[src/rtl/lsu_riscv_if.sv]
// Memory-side bus between the load/store unit and a variable-latency data memory.
// The LSU drives request, write enable, byte enables, word address and store data;
// the memory returns a read word and a completion strobe.
interface lsu_riscv_if;
  logic        mem_req_o;
  logic        mem_we_o;
  logic [3:0]  mem_be_o;
  logic [31:0] mem_addr_o;
  logic [31:0] mem_wd_o;
  logic [31:0] mem_rd_i;
  logic        mem_ready_i;

  modport master (
    output mem_req_o, mem_we_o, mem_be_o, mem_addr_o, mem_wd_o,
    input  mem_rd_i, mem_ready_i
  );

  modport slave (
    input  mem_req_o, mem_we_o, mem_be_o, mem_addr_o, mem_wd_o,
    output mem_rd_i, mem_ready_i
  );
endinterface

[src/rtl/lsu_riscv.sv]
// Multi-cycle RISC-V load/store unit: byte-lane steering, alignment and size checks,
// sign/zero extension of load data, and core stall until the memory handshake ends.
// Optional feature macro: LSU_TIMEOUT_EN -- when defined, a BUSY cycle counter aborts
// an access that has not completed after TIMEOUT_CYCLES cycles.
module lsu_riscv #(
  parameter int unsigned TIMEOUT_CYCLES = 255
) (
  input  logic        clk_i,
  input  logic        rst_i,
  input  logic        core_req_i,
  input  logic        core_we_i,
  input  logic [2:0]  core_size_i,
  input  logic [31:0] core_addr_i,
  input  logic [31:0] core_wd_i,
  output logic [31:0] core_rd_o,
  output logic        core_stall_o,
  output logic        lsu_exc_o,
  lsu_riscv_if.master mem
);

  typedef enum logic [1:0] {IDLE, BUSY, DONE} state_e;

  state_e      state_q, state_d;
  logic        accept, reject, complete, timeout, timeout_hit;
  logic        size_ok, misaligned;
  logic [3:0]  be_n;
  logic [31:0] wd_n;
  logic [31:0] load_ext;

  logic        we_q;
  logic [2:0]  size_q;
  logic [1:0]  off_q;
  logic [29:0] addr_q;
  logic [3:0]  be_q;
  logic [31:0] wd_q;
  logic [31:0] rd_q;
  logic        exc_q;

  // A zero limit would make the abort compare wrap, so refuse it at elaboration
  if (TIMEOUT_CYCLES == 0) begin : g_bad_timeout
    $error("lsu_riscv: TIMEOUT_CYCLES must be at least 1");
  end

  // Decode request legality and build the lane-steered byte enables and store data
  always_comb begin
    size_ok    = (core_size_i == 3'd0) || (core_size_i == 3'd1) || (core_size_i == 3'd2) ||
                 (core_size_i == 3'd4) || (core_size_i == 3'd5);
    misaligned = (((core_size_i == 3'd1) || (core_size_i == 3'd5)) && core_addr_i[0]) ||
                 ((core_size_i == 3'd2) && (core_addr_i[1:0] != 2'b00));
    be_n = 4'b1111;
    wd_n = core_wd_i;
    case (core_size_i)
      3'd0, 3'd4: begin
        be_n = 4'b0001 << core_addr_i[1:0];
        wd_n = {4{core_wd_i[7:0]}};
      end
      3'd1, 3'd5: begin
        be_n = core_addr_i[1] ? 4'b1100 : 4'b0011;
        wd_n = {2{core_wd_i[15:0]}};
      end
      default: begin
        be_n = 4'b1111;
        wd_n = core_wd_i;
      end
    endcase
  end

  // Pick the addressed byte/half from the memory word and extend it per the captured size
  always_comb begin
    logic [7:0]  lb;
    logic [15:0] lh;
    lb = mem.mem_rd_i[7:0];
    case (off_q)
      2'd0: lb = mem.mem_rd_i[7:0];
      2'd1: lb = mem.mem_rd_i[15:8];
      2'd2: lb = mem.mem_rd_i[23:16];
      default: lb = mem.mem_rd_i[31:24];
    endcase
    lh = off_q[1] ? mem.mem_rd_i[31:16] : mem.mem_rd_i[15:0];
    case (size_q)
      3'd0:    load_ext = {{24{lb[7]}}, lb};
      3'd1:    load_ext = {{16{lh[15]}}, lh};
      3'd4:    load_ext = {24'd0, lb};
      3'd5:    load_ext = {16'd0, lh};
      default: load_ext = mem.mem_rd_i;
    endcase
  end

  // Next-state logic; a completion in the same cycle as the limit beats the abort
  always_comb begin
    state_d  = state_q;
    accept   = 1'b0;
    reject   = 1'b0;
    complete = 1'b0;
    timeout  = 1'b0;
    case (state_q)
      IDLE: begin
        if (core_req_i) begin
          if (size_ok && !misaligned) begin
            accept  = 1'b1;
            state_d = BUSY;
          end else begin
            reject  = 1'b1;
            state_d = DONE;
          end
        end
      end
      BUSY: begin
        if (mem.mem_ready_i) begin
          complete = 1'b1;
          state_d  = DONE;
        end else if (timeout_hit) begin
          timeout = 1'b1;
          state_d = DONE;
        end
      end
      default: state_d = IDLE;
    endcase
  end

  // State register, captured request fields and the DONE-cycle result/exception
  always_ff @(posedge clk_i) begin
    if (rst_i) begin
      state_q <= IDLE;
      we_q    <= 1'b0;
      size_q  <= 3'd0;
      off_q   <= 2'd0;
      addr_q  <= 30'd0;
      be_q    <= 4'd0;
      wd_q    <= 32'd0;
      rd_q    <= 32'd0;
      exc_q   <= 1'b0;
    end else begin
      state_q <= state_d;
      exc_q   <= reject | timeout;
      if (accept) begin
        we_q   <= core_we_i;
        size_q <= core_size_i;
        off_q  <= core_addr_i[1:0];
        addr_q <= core_addr_i[31:2];
        be_q   <= be_n;
        wd_q   <= wd_n;
      end
      if (reject || timeout) begin
        rd_q <= 32'd0;
      end else if (complete && !we_q) begin
        rd_q <= load_ext;
      end
    end
  end

`ifdef LSU_TIMEOUT_EN
  localparam int CNT_W = (TIMEOUT_CYCLES > 255) ? $clog2(TIMEOUT_CYCLES + 1) : 8;

  logic [CNT_W-1:0] cnt_q;

  // Count BUSY cycles without completion; restart on every accepted request
  always_ff @(posedge clk_i) begin
    if (rst_i || accept) begin
      cnt_q <= '0;
    end else if ((state_q == BUSY) && !mem.mem_ready_i) begin
      cnt_q <= cnt_q + 1'b1;
    end
  end

  assign timeout_hit = (state_q == BUSY) && (cnt_q == CNT_W'(TIMEOUT_CYCLES - 1));
`else
  assign timeout_hit = 1'b0;
`endif

  assign mem.mem_req_o  = (state_q == BUSY);
  assign mem.mem_we_o   = we_q;
  assign mem.mem_be_o   = be_q;
  assign mem.mem_addr_o = {addr_q, 2'b00};
  assign mem.mem_wd_o   = wd_q;

  assign core_rd_o    = rd_q;
  assign lsu_exc_o    = exc_q;
  assign core_stall_o = ((state_q == IDLE) && core_req_i) || (state_q == BUSY);

endmodule

[src/flat_wrapper.sv]
// flat-port wrapper written by rule: the top's interface ports become plain ports
module lsu_riscv_flat 
#(
  parameter int unsigned TIMEOUT_CYCLES = 255
)
  (clk_i, rst_i, core_req_i, core_we_i, core_size_i, core_addr_i, core_wd_i, core_rd_o, core_stall_o, lsu_exc_o, mem_mem_req_o, mem_mem_we_o, mem_mem_be_o, mem_mem_addr_o, mem_mem_wd_o, mem_mem_rd_i, mem_mem_ready_i);
  lsu_riscv_if mem_i ();
  input  logic clk_i;
  input  logic rst_i;
  input  logic core_req_i;
  input  logic core_we_i;
  input  logic [2:0] core_size_i;
  input  logic [31:0] core_addr_i;
  input  logic [31:0] core_wd_i;
  output logic [31:0] core_rd_o;
  output logic core_stall_o;
  output logic lsu_exc_o;
  output wire logic [$bits(mem_i.mem_req_o)-1:0] mem_mem_req_o;
  output wire logic [$bits(mem_i.mem_we_o)-1:0] mem_mem_we_o;
  output wire logic [$bits(mem_i.mem_be_o)-1:0] mem_mem_be_o;
  output wire logic [$bits(mem_i.mem_addr_o)-1:0] mem_mem_addr_o;
  output wire logic [$bits(mem_i.mem_wd_o)-1:0] mem_mem_wd_o;
  input wire logic [$bits(mem_i.mem_rd_i)-1:0] mem_mem_rd_i;
  input wire logic [$bits(mem_i.mem_ready_i)-1:0] mem_mem_ready_i;
  assign mem_mem_req_o = mem_i.mem_req_o;
  assign mem_mem_we_o = mem_i.mem_we_o;
  assign mem_mem_be_o = mem_i.mem_be_o;
  assign mem_mem_addr_o = mem_i.mem_addr_o;
  assign mem_mem_wd_o = mem_i.mem_wd_o;
  assign mem_i.mem_rd_i = mem_mem_rd_i;
  assign mem_i.mem_ready_i = mem_mem_ready_i;
  lsu_riscv #(.TIMEOUT_CYCLES(TIMEOUT_CYCLES)) u_core (.clk_i(clk_i), .rst_i(rst_i), .core_req_i(core_req_i), .core_we_i(core_we_i), .core_size_i(core_size_i), .core_addr_i(core_addr_i), .core_wd_i(core_wd_i), .core_rd_o(core_rd_o), .core_stall_o(core_stall_o), .lsu_exc_o(lsu_exc_o), .mem(mem_i));
endmodule
[config.mk]
export PLATFORM = asap7
export DESIGN_NAME = lsu_riscv_flat
export DESIGN_NICKNAME = d
export VERILOG_FILES = /design/src/rtl/lsu_riscv_if.sv /design/src/rtl/lsu_riscv.sv /design/src/flat_wrapper.sv
export SDC_FILE = /design/constraint.sdc
export NUM_CORES = 1
export LEC_CHECK = 0
export BUFFER_PORTS_ARGS = -buffer_cell BUFx4_ASAP7_75t_R
export CORE_MARGIN = 3
export CORE_UTILIZATION = 45
export CORNER = TC
export CTS_BUF_LIST = BUFx2_ASAP7_75t_R BUFx4_ASAP7_75t_R BUFx8_ASAP7_75t_R
export DETAILED_ROUTE_END_ITERATION = 16
export GPL_TIMING_DRIVEN = 0
export MAX_ROUTING_LAYER = M5
export PLACE_DENSITY_LB_ADDON = 0.3
export RECOVER_POWER = 50
export SKIP_CTS_REPAIR_TIMING = 1
export SYNTH_ARGS = -nofsm -noshare
export SYNTH_HDL_FRONTEND = slang
export SYNTH_SLANG_ARGS = --single-unit
[constraint.sdc]
# times in ps, capacitances in fF
create_clock -name clk_i -period 421 [get_ports clk_i]
set_input_delay 63.15 -clock clk_i [delete_from_list [all_inputs] [get_ports clk_i]]
set_output_delay 63.15 -clock clk_i [all_outputs]
set_load 10 [all_outputs]
# Word level (Yosys, flattened, before mapping)
# Cells that the tools add are included.
# Widths: inputs -> output; s select.
# word_totals
input_bits,104
out_inout_bits,104
ff_bits,107
# op_classes
n_shift,1
reduce_logical,23
n_eq_ne,12
muxes,18
# ops
operator,n
$pmux 32 s4,1
$pmux 32 s2,1
$pmux 8 s3,1
$mux 16,1
$eq 3x3->1 const B,4
$mux 1,8
$pmux 4 s2,1
$logic_or 1x1->1,7
$eq 3x1->1 const B,2
$logic_not 3->1,2
$mux 2,3
$reduce_or 2->1,3
$logic_and 1x1->1,5
$eq 2x1->1 const B,2
$logic_not 2->1,2
$mux 4,1
$pmux 2 s2,1
$shl 1x2->4 const A,1
$eq 3x2->1 const B,1
$eq 2x2->1 const B,1
$logic_not 1->1,2
$ne 2x1->1 const B,1
$ne 2x2->1 const B,1
$reduce_and 2->1,1
$reduce_bool 2->1,1

# Longest topological paths before layout
# Gate-level depths: netlist of the first run.
# logic_depth
word_depth,10
depth_mapped,7
mapped_depth_nobuf,5

# Least setup slack after synthesis of the first run
# OpenSTA, ideal clock, no wires.
# synth_path
path_kind,input to register
startpoint,input core_size_i[0]
endpoint,"register u_core.wd_q[22], in the netlist u_core.mem.mem_wd_o[22]"
t_arrival_ps,250.1
setup_ps,20.5
setup_slack_ps,150.4
required_time_ps,400.5
cell_stages,7
cell_sequence,BUFx3 > OR4x1 > AND2x2 > BUFx4f > NOR2x2 > BUFx2 > OA211x2
# synth_between
elab_chain_len,9
word_cells_on_any_way,21
# synth_lines
item,line,rtl
"start, declared",flat_wrapper.sv:12,input logic [2:0] core_size_i;
$eq 3x1->1 (tied with other cells),"lsu_riscv.sv:46, lsu_riscv.sv:48, lsu_riscv.sv:52",
$logic_or 1x1->1 (on tied branches),"lsu_riscv.sv:46, lsu_riscv.sv:48",
$logic_or 1x1->1 / $logic_and 1x1->1 (equally long branches),"lsu_riscv.sv:46, lsu_riscv.sv:48",
$logic_or 1x1->1 (on tied branches),"lsu_riscv.sv:46, lsu_riscv.sv:48",
$logic_or 1x1->1 / $logic_not 1->1 (equally long branches),"lsu_riscv.sv:47, lsu_riscv.sv:99",
$logic_and 1x1->1,lsu_riscv.sv:99,if (size_ok && !misaligned) begin
$mux 1,lsu_riscv.sv:99,
$mux 1,lsu_riscv.sv:98,if (core_req_i) begin
$mux 1,lsu_riscv.sv:96,case (state_q)
"end signal, assigned",lsu_riscv.sv:142,wd_q <= wd_n;
"end, declared",lsu_riscv.sv:35,logic [31:0] wd_q;
# Parallel ways exist; a longest one is shown, timed or not.
# A chain may end at the register's enable or synchronous reset.

# Final worst setup path of the first run
# layout_path
startpoint,register u_core.state_q[1]
endpoint,output core_stall_o
# layout_between
elab_chain_len,3
word_cells_on_any_way,4
# layout_lines
item,line,rtl
"start, declared",lsu_riscv.sv:23,"state_e state_q, state_d;"
"start signal, assigned",lsu_riscv.sv:134,state_q <= state_d;
$logic_not 2->1,lsu_riscv.sv:179,assign core_stall_o = ((state_q == IDLE) && core_req_i) || (state_q == BUSY);
$logic_and 1x1->1,lsu_riscv.sv:179,
$logic_or 1x1->1 *,lsu_riscv.sv:179,
"end, declared",flat_wrapper.sv:16,output logic core_stall_o;
# Mark *: on every way between the ends. The rest lies on a longest branch, timed or not.

==> results of run 1 <==
## layer usage
metal	vias to the layer above	track usage, %
M6	0	-
M3	566	13.98
M4	127	6.530
M2	3408	15.74
M7	-	-
M5	0	3.239
M1	2591	-
## cell families (layout without fill, tap and decap cells)
group	Yosys count	after routing
and+or+nand+nor	136	136
buffers and inverters	167	387
other	1	2
DFF	107	107
AOI/OAI and AO/OA	210	210
## power groups by stage
stage | combinational [mW] | sequential (mW) | clock [mW]
finish | 0.242 | 0.333 | 0.157
global route | 0.251 | 0.334 | 0.167
CTS | 0.255 | 0.333 | 0.158
detailed placement | 0.254 | 0.346 | 0
global placement | 0.252 | 0.346 | 0
floorplan | 0.176 | 0.345 | 0
## sequential cells by signal (all words and copies together) (netlist names)
signal	cells
u_core.addr_q	30
u_core.core_rd_o	32
u_core.lsu_exc_o	1
u_core.mem.mem_be_o	4
u_core.mem.mem_wd_o	32
u_core.mem.mem_we_o	1
u_core.off_q	2
u_core.size_q	3
u_core.state_q	2
## metrics by stage
stage / util, % / hold WS, ps / power [mW] / instances / setup WS, ps
final: 60.29 / 26.87 / 0.7321 / 936 / 106.7
after global routing: 60.29 / 23.94 / 0.7524 / 936 / 96.22
after CTS: 62.07 / 24.18 / 0.7456 / 936 / 105.1
after detailed placement: 61.12 / 60.21 / 0.6003 / 920 / 121.6
after global placement: 61.12 / 60.84 / 0.5983 / 920 / 123.0
after floorplan: - / 58.44 / 0.5209 / 622 / 150.4
## cell usage after synthesis
| master | count | share of area [%] |
|---|---|---|
| OAI21x1 | 2 | 0.30 |
| NAND2x1 | 8 | 0.90 |
| AO22x1 | 8 | 1.3 |
| OR3x1 | 73 | 8.2 |
| OR4x1 | 2 | 0.26 |
| AO32x1 | 4 | 0.60 |
| NOR2x2 | 1 | 0.19 |
| AO21x2 | 1 | 0.13 |
| OR2x2 | 11 | 1.2 |
| TIELOx1 | 1 | 0.056 |
| AO221x1 | 5 | 0.93 |
| BUFx6f | 2 | 0.37 |
| AND2x2 | 23 | 2.6 |
| BUFx4f | 2 | 0.30 |
| BUFx3 | 9 | 1.0 |
| OA21x2 | 19 | 2.5 |
| AND3x2 | 1 | 0.13 |
| AOI21x1 | 24 | 3.6 |
| AO21x1 | 36 | 4.0 |
| AND2x4 | 1 | 0.19 |
| AND3x1 | 12 | 1.3 |
| AOI221x1 | 26 | 6.8 |
| INVx2 | 2 | 0.15 |
| BUFx2 | 38 | 3.5 |
| INVx1 | 114 | 6.4 |
| NOR2x1 | 4 | 0.45 |
| OA211x2 | 85 | 13 |
| DFFHQNx1 | 107 | 40 |
## path summary, 6_finish.rpt
check / endpoint / depth (start not counted)
setup reg to reg: u_core.mem.mem_wd_o[27] / 6
hold reg to reg: u_core.core_rd_o[20] / 1
setup / recovery: core_stall_o / 3
hold / removal: u_core.core_rd_o[5] / 3
## worst max-delay path: stages (launching register included)
cell	delay (ps)
DFFHQNx1	73
AND3x1	50
AO21x1	23
BUFx4	34
## final cells by class
type                            count  share of cell area, %
Multi-Input combinational cell    346                  37.60
Sequential cell                   107                  31.08
Timing Repair Buffer              204                  17.86
Inverter                          116                  5.083
Buffer                             51                  3.994
Tap cell                           94                  2.730
Clock buffer                       10                  1.089
Clock inverter                      6                 0.4792
Tie cell                            2                0.08713
==> impl_metrics.yaml, run 1 <==
logic_synthesis:
  ys_seq_elements: 107
  postSynthAreaPerCell_um2: 0.1259
  synth_seq_area_share_pct: 39.91
  yosysWarnings: 1
  synth-adder-area-share_pct: 0
  synth-compound-area-share_pct: 32.86
  netlist_area_um2: 78.18
  synth_cells: 621
  synth_xor_area_share_pct: 0
  synth_cell_type_count: 28
  synth_comb_area_leader: "compound AO/OA/AOI/OAI gates"
  synth_simple_gate_area_share_pct: 15.42
final_layout:
  drive_gt1_share_pct: 49.29
  multi_input_area_um2: 37.75
  fill_cells: 924
  final_common_cell: "BUFx2"
  antennaDiodeCount: 0
  seq_area_um2: 31.20
  stdcell_area_um2: 100.4
  layout_common_cells: "140 x BUFx2, 114 x INVx1, 114 x BUFx4"
  nets: 941
  area_growth_pct: 28.42
floorplanning:
  die-area_um2: 367.9
  placementRows: 47
  die_w_um: 19.18
  die_y_um: 19.18
  core_area_um2: 166.5
  io_pins: 208
  initial_utilization_pct: 46.95
clocking:
  numCtsBuffers: 9
  htreeDepth: 3
  cts_buffer_depth: 2
  cts_tree: "done"
  cts-root-buf: "BUFx4"
  clock_latency_ps: 68
  clock_sinks: 107
  clkTransAtPathRegs_ps: 31
placement:
  place_area_um2: 101.8
  gp_congestion: 0.6483
  dpl.hpwl_um: 2096
  port-buffer-count: 204
critical_path:
  critPathLaunchType: "flop"
  worst-path-max-fanout: 6
  rrSetupSlack_ps: 128
  path_class: "reg -> out"
  reg2reg_from: "u_core.state_q[1]"
  end_kind: "output port"
  worst_ep_required_time_ps: 358
  cp-startpoint: "u_core.state_q[1]"
  crit_arrival_ps: 251
sta:
  fmax_mhz: 3182
  grt_setup_unrepaired: "no"
  worst_pin_slew_ps: 78.78
  maxSlewViolCount: 0
  slew_headroom_pct: 75.38
  min_period_over_period_pct: 74.65
  setup_viol: 0
  hold_violations: 0
  clock-skew-final_ps: 4.790
  fin_setup_tns_ps: 0
  fin_crit_ps: 314.3
power:
  clkPwrFrac_pct: 21.4
  power_density_mw_per_mm2: 7292
  ir_drop_mv: 2.114
  p_leak_nw: 93.31
  p_int_mw: 0.4727
  p_switching_mw: 0.2593
  pwr-share-comb_pct: 33.1
  p_sw_share_pct: 35.42
  pwr-share-seq_pct: 45.5
detailed_routing:
  drt-m2-wl_um: 846
  wl_per_cell_um: 2.688
  route.m4.wl_um: 461
  drt-initial-drc-count: 195
  first_pass_iters: 4
  route.detailed.drc: 0
  m3WireLength_um: 1038
  avgViaCountPerCell: 7.150
  ant_nets: 0
  top_layer: "M5"
  vias: 6692
  routed_wl_um: 2516
worst_hold_path:
  hp-class: "in -> reg"
  hold_start: "mem_mem_rd_i[5]"
global_routing:
  grt_max_degree: 18
  grt_first_pass_wirelength_um: 3654
  grt_overflow: 0
  grtUsageTotal_pct: 10.37
  first_global_vias: 6256
outcome:
  outcome: "complete, no violations"
run:
  max-cap-violations: 0
Note: power is estimated with default switching activity, not from simulation.
==> run 2: changes to the inputs <==
Clock period 421 ps to 280 ps, I/O delays scaled along.
==> impl_metrics.yaml, run 2 (same netlist as run 1, synthesis figures left out) <==
detailed_routing:
  drt-initial-drc-count: 195
  avgViaCountPerCell: 7.162
  wl_per_cell_um: 2.685
  routed_wl_um: 2527
  ant_nets: 0
  vias: 6739
  first_pass_iters: 4
  route.detailed.drc: 0
critical_path:
  end_kind: "output port"
  reg2reg_depth: 6
  critPathLaunchType: "flop"
  crit_arrival_ps: 237
  path_class: "reg -> out"
  worst-path-max-fanout: 5
  worst_ep_required_time_ps: 238
floorplanning:
  initial_utilization_pct: 46.95
  core_area_um2: 166.5
  die_w_um: 19.18
  io_pins: 208
  placementRows: 47
  die_y_um: 19.18
  die-area_um2: 367.9
sta:
  slew_headroom_pct: 75.65
  setup_viol: 0
  worst_pin_slew_ps: 77.92
  hold_violations: 0
  fin_crit_ps: 279.4
  fin_hold_ws_ps: 5.297
  clock-skew-final_ps: 4.846
  min_period_over_period_pct: 99.79
  fmax_mhz: 3579
  grt_setup_unrepaired: "yes"
  maxSlewViolCount: 0
final_layout:
  layout_common_cells: "137 x BUFx2, 116 x BUFx4, 114 x INVx1"
  stdcell_area_um2: 101.0
  fin_util_pct: 60.68
  seq_area_um2: 31.22
  final_common_cell: "BUFx2"
  fill_cells: 922
  nets: 946
  area_growth_pct: 29.24
  drive_gt1_share_pct: 49.82
  antennaDiodeCount: 0
  instances_no_fill: 941
  multi_input_area_um2: 37.86
clocking:
  clock_sinks: 107
  clkTransAtPathRegs_ps: 31
  cts_buffer_depth: 2
  clock_latency_ps: 68
  cts-root-buf: "BUFx4"
  numCtsBuffers: 9
  htreeDepth: 3
  cts_tree: "done"
placement:
  port-buffer-count: 204
  placed_cells: 920
  dpl.hpwl_um: 2096
  gp_congestion: 0.6483
  place_area_um2: 101.8
global_routing:
  grt_overflow: 0
  grt_max_degree: 18
  grt_first_pass_wirelength_um: 3654
  grtUsageTotal_pct: 10.37
  first_global_vias: 6256
run:
  max-cap-violations: 0
power:
  finalPower_mw: 1.108
  p_leak_nw: 94.29
  power_density_mw_per_mm2: 10970
  ir_drop_mv: 3.227
outcome:
  outcome: "complete, no violations"
worst_hold_path:
  hold_depth: 3
  hp-class: "in -> reg"
==> run 2: cell count changes in the layout (fill, tap and decap cells not counted) <==
cell / before / now
DFFHQNx1: 107 / 106
BUFx3: 7 / 13
AND3x4: 0 / 1
DFFHQNx2: 0 / 1
BUFx2: 140 / 137
BUFx4: 114 / 116
AND3x1: 12 / 11
==> run 2: final cells by class <==
cell class | count | share of cell area, %
well taps | 94 | 2.713
plain buffers | 51 | 3.983
clock buffers | 10 | 1.082
inverters | 116 | 5.051
repair buffers | 209 | 18.24
flip-flops and latches | 107 | 30.89
clock inverters | 6 | 0.4762
tie cells | 2 | 0.08658
multi-input cells | 346 | 37.47
==> run 2: worst paths after layout <==
check	from	endpoint	slack, ps
max	u_core.state_q[1]	core_stall_o	0.6
min	mem_mem_rd_i[5]	u_core.core_rd_o[5]	5
max reg2reg	u_core.state_q[1]	u_core.mem.mem_wd_o[28]	11
min reg2reg	u_core.core_rd_o[20]	u_core.core_rd_o[20]	60
==> run 2: power breakdown <==
part | leakage, nW | internal [mW] | switching [mW]
logic | 68.6 | 0.147 | 0.224
clock network | 1.85 | 0.0798 | 0.157
registers | 23.9 | 0.490 | 0.0112
total | 94.3 | 0.716 | 0.392
==> run 2: layer usage <==
metal,routed length [um],up-vias,GRT usage (%)
M1,-,2601,-
M2,842,3437,15.74
M3,1040,557,13.98
M4,467,144,6.530
M5,176,0,3.239
M6,0,0,-
M7,0,-,-
==> run 2: per-stage QoR <==
stage | TNS (ps) | setup slack, ps
floorplan | 0 | 15.03
global placement | -6.448 | -2.468
detailed placement | -16.96 | -4.945
CTS | -106.8 | -14.72
global route | -7.777 | -7.777
finish | 0 | 0.6010
==> run 2: worst max-delay path, cell delays in order (launching register included) <==
cell and delay (ps):
DFFHQNx1 70, AND3x4 38, AO21x1 23, BUFx4 35
==> run 3: changes to the inputs <==
Settings changed: CORE_MARGIN 3 to default, HOLD_SLACK_MARGIN from default to 10.0.
==> impl_metrics.yaml, run 3 (same netlist as run 1, synthesis figures left out) <==
critical_path:
  path_class: "reg -> reg"
  timing.critical_path.slowest_stage_cell: "DFFHQNx2"
  crit_arrival_ps: 337
  path_cells: "AND2x4, OA211x2, AO21x2, OAI21x1, BUFx6f, AOI221x1"
  worst_ep_required_time_ps: 343
  worst-path-max-fanout: 10
  cpPeakStageDelay_ps: 80
  critPathLaunchType: "flop"
  end_kind: "flop"
detailed_routing:
  ant_nets: 0
  drt-m2-wl_um: 747
  m3WireLength_um: 946
  route.detailed.drc: 0
  drt-initial-drc-count: 169
  first_pass_iters: 4
  routed_wl_um: 2101
  avgViaCountPerCell: 6.967
  route.m4.wl_um: 283
  top_layer: "M5"
  wl_per_cell_um: 2.164
  vias: 6765
floorplanning:
  die-area_um2: 230.4
  placementRows: 48
  core_area_um2: 170.1
  initial_utilization_pct: 45.97
  io_pins: 208
  die_y_um: 15.18
  die_w_um: 15.18
clocking:
  htreeDepth: 3
  cts_buffer_depth: 2
  cts_tree: "done"
  numCtsBuffers: 9
  clock_latency_ps: 68
  cts-root-buf: "BUFx4"
  clkTransAtPathRegs_ps: 33
  clock_sinks: 107
sta:
  slew_headroom_pct: 74.30
  worst_pin_slew_ps: 82.23
  fin_crit_ps: 274.1
  hold_violations: 0
  maxSlewViolCount: 0
  min_period_over_period_pct: 97.89
  grt_setup_unrepaired: "yes"
  clock-skew-final_ps: 4.396
  fin_hold_ws_ps: 16.35
  fmax_mhz: 3649
  setup_viol: 0
final_layout:
  antennaDiodeCount: 0
  final_common_cell: "BUFx4"
  drive_gt1_share_pct: 51.43
  instances_no_fill: 971
  fin_util_pct: 62.41
  layout_common_cells: "212 x BUFx4, 114 x INVx1, 106 x DFFHQNx1"
  area_growth_pct: 35.77
  nets: 974
  stdcell_area_um2: 106.1
global_routing:
  grtUsageTotal_pct: 14.09
  grt_overflow: 0
  first_global_vias: 6462
  grt_max_degree: 19
  grt_first_pass_wirelength_um: 3173
placement:
  placed_cells: 922
  dpl.hpwl_um: 1697
  port-buffer-count: 204
  gp_congestion: 0.6734
  place_area_um2: 101.8
worst_hold_path:
  hp-class: "in -> reg"
outcome:
  outcome: "complete, no violations"
power:
  finalPower_mw: 1.132
  power_density_mw_per_mm2: 10670
  ir_drop_mv: 3.144
  p_leak_nw: 104.7
run:
  max-cap-violations: 0
==> run 3: where the power goes <==
part	switching [mW]	internal [mW]
registers	0.0109	0.489
clock network	0.163	0.0719
logic	0.226	0.171
==> run 3: cell type report <==
cell class	instances	area (um2)
buffer	51	4.097
inverter	116	5.103
multi-input combinational	346	37.86
clock buffer	9	0.9185
fill	920	63.92
tap	96	2.799
sequential	107	31.22
tie	2	0.08748
timing repair buffer	237	23.42
clock inverter	7	0.6415
==> run 3: final timing paths <==
path,start,end,slack [ps],cells past startpoint
worst min-delay path,mem_mem_ready_i,u_core.state_q[1],16,3
worst max register to register,u_core.size_q[0],u_core.core_rd_o[28],6,6
worst max-delay path,u_core.size_q[0],u_core.core_rd_o[28],6,6
worst min register to register,u_core.core_rd_o[0],u_core.core_rd_o[0],60,1
==> run 3: per-stage QoR <==
stage          TNS (ps)  setup WS (ps)
6_report              0          5.920
5_1_grt         -0.9215        -0.9215
4_1_cts          -91.16         -17.88
3_5_place_dp     -30.89         -9.384
3_3_place_gp     -17.48         -6.444
2_1_floorplan         0          15.03
==> run 3: routing by layer <==
layer  GRT usage, %  vias up
M7                -        -
M5            4.524        0
M6                -        0
M3            20.47      537
M1                -     2657
M2            23.46     3449
M4            4.744      122
==> run 3: worst max-delay path: cells and delay by family, from the launching register on <==
| kind | cells | cell delay, ps |
|---|---|---|
| AOI/OAI and AO/OA | 4 | 118 |
| DFF | 1 | 80 |
| and+or+nand+nor | 1 | 33 |
| buffers and inverters | 1 | 33 |
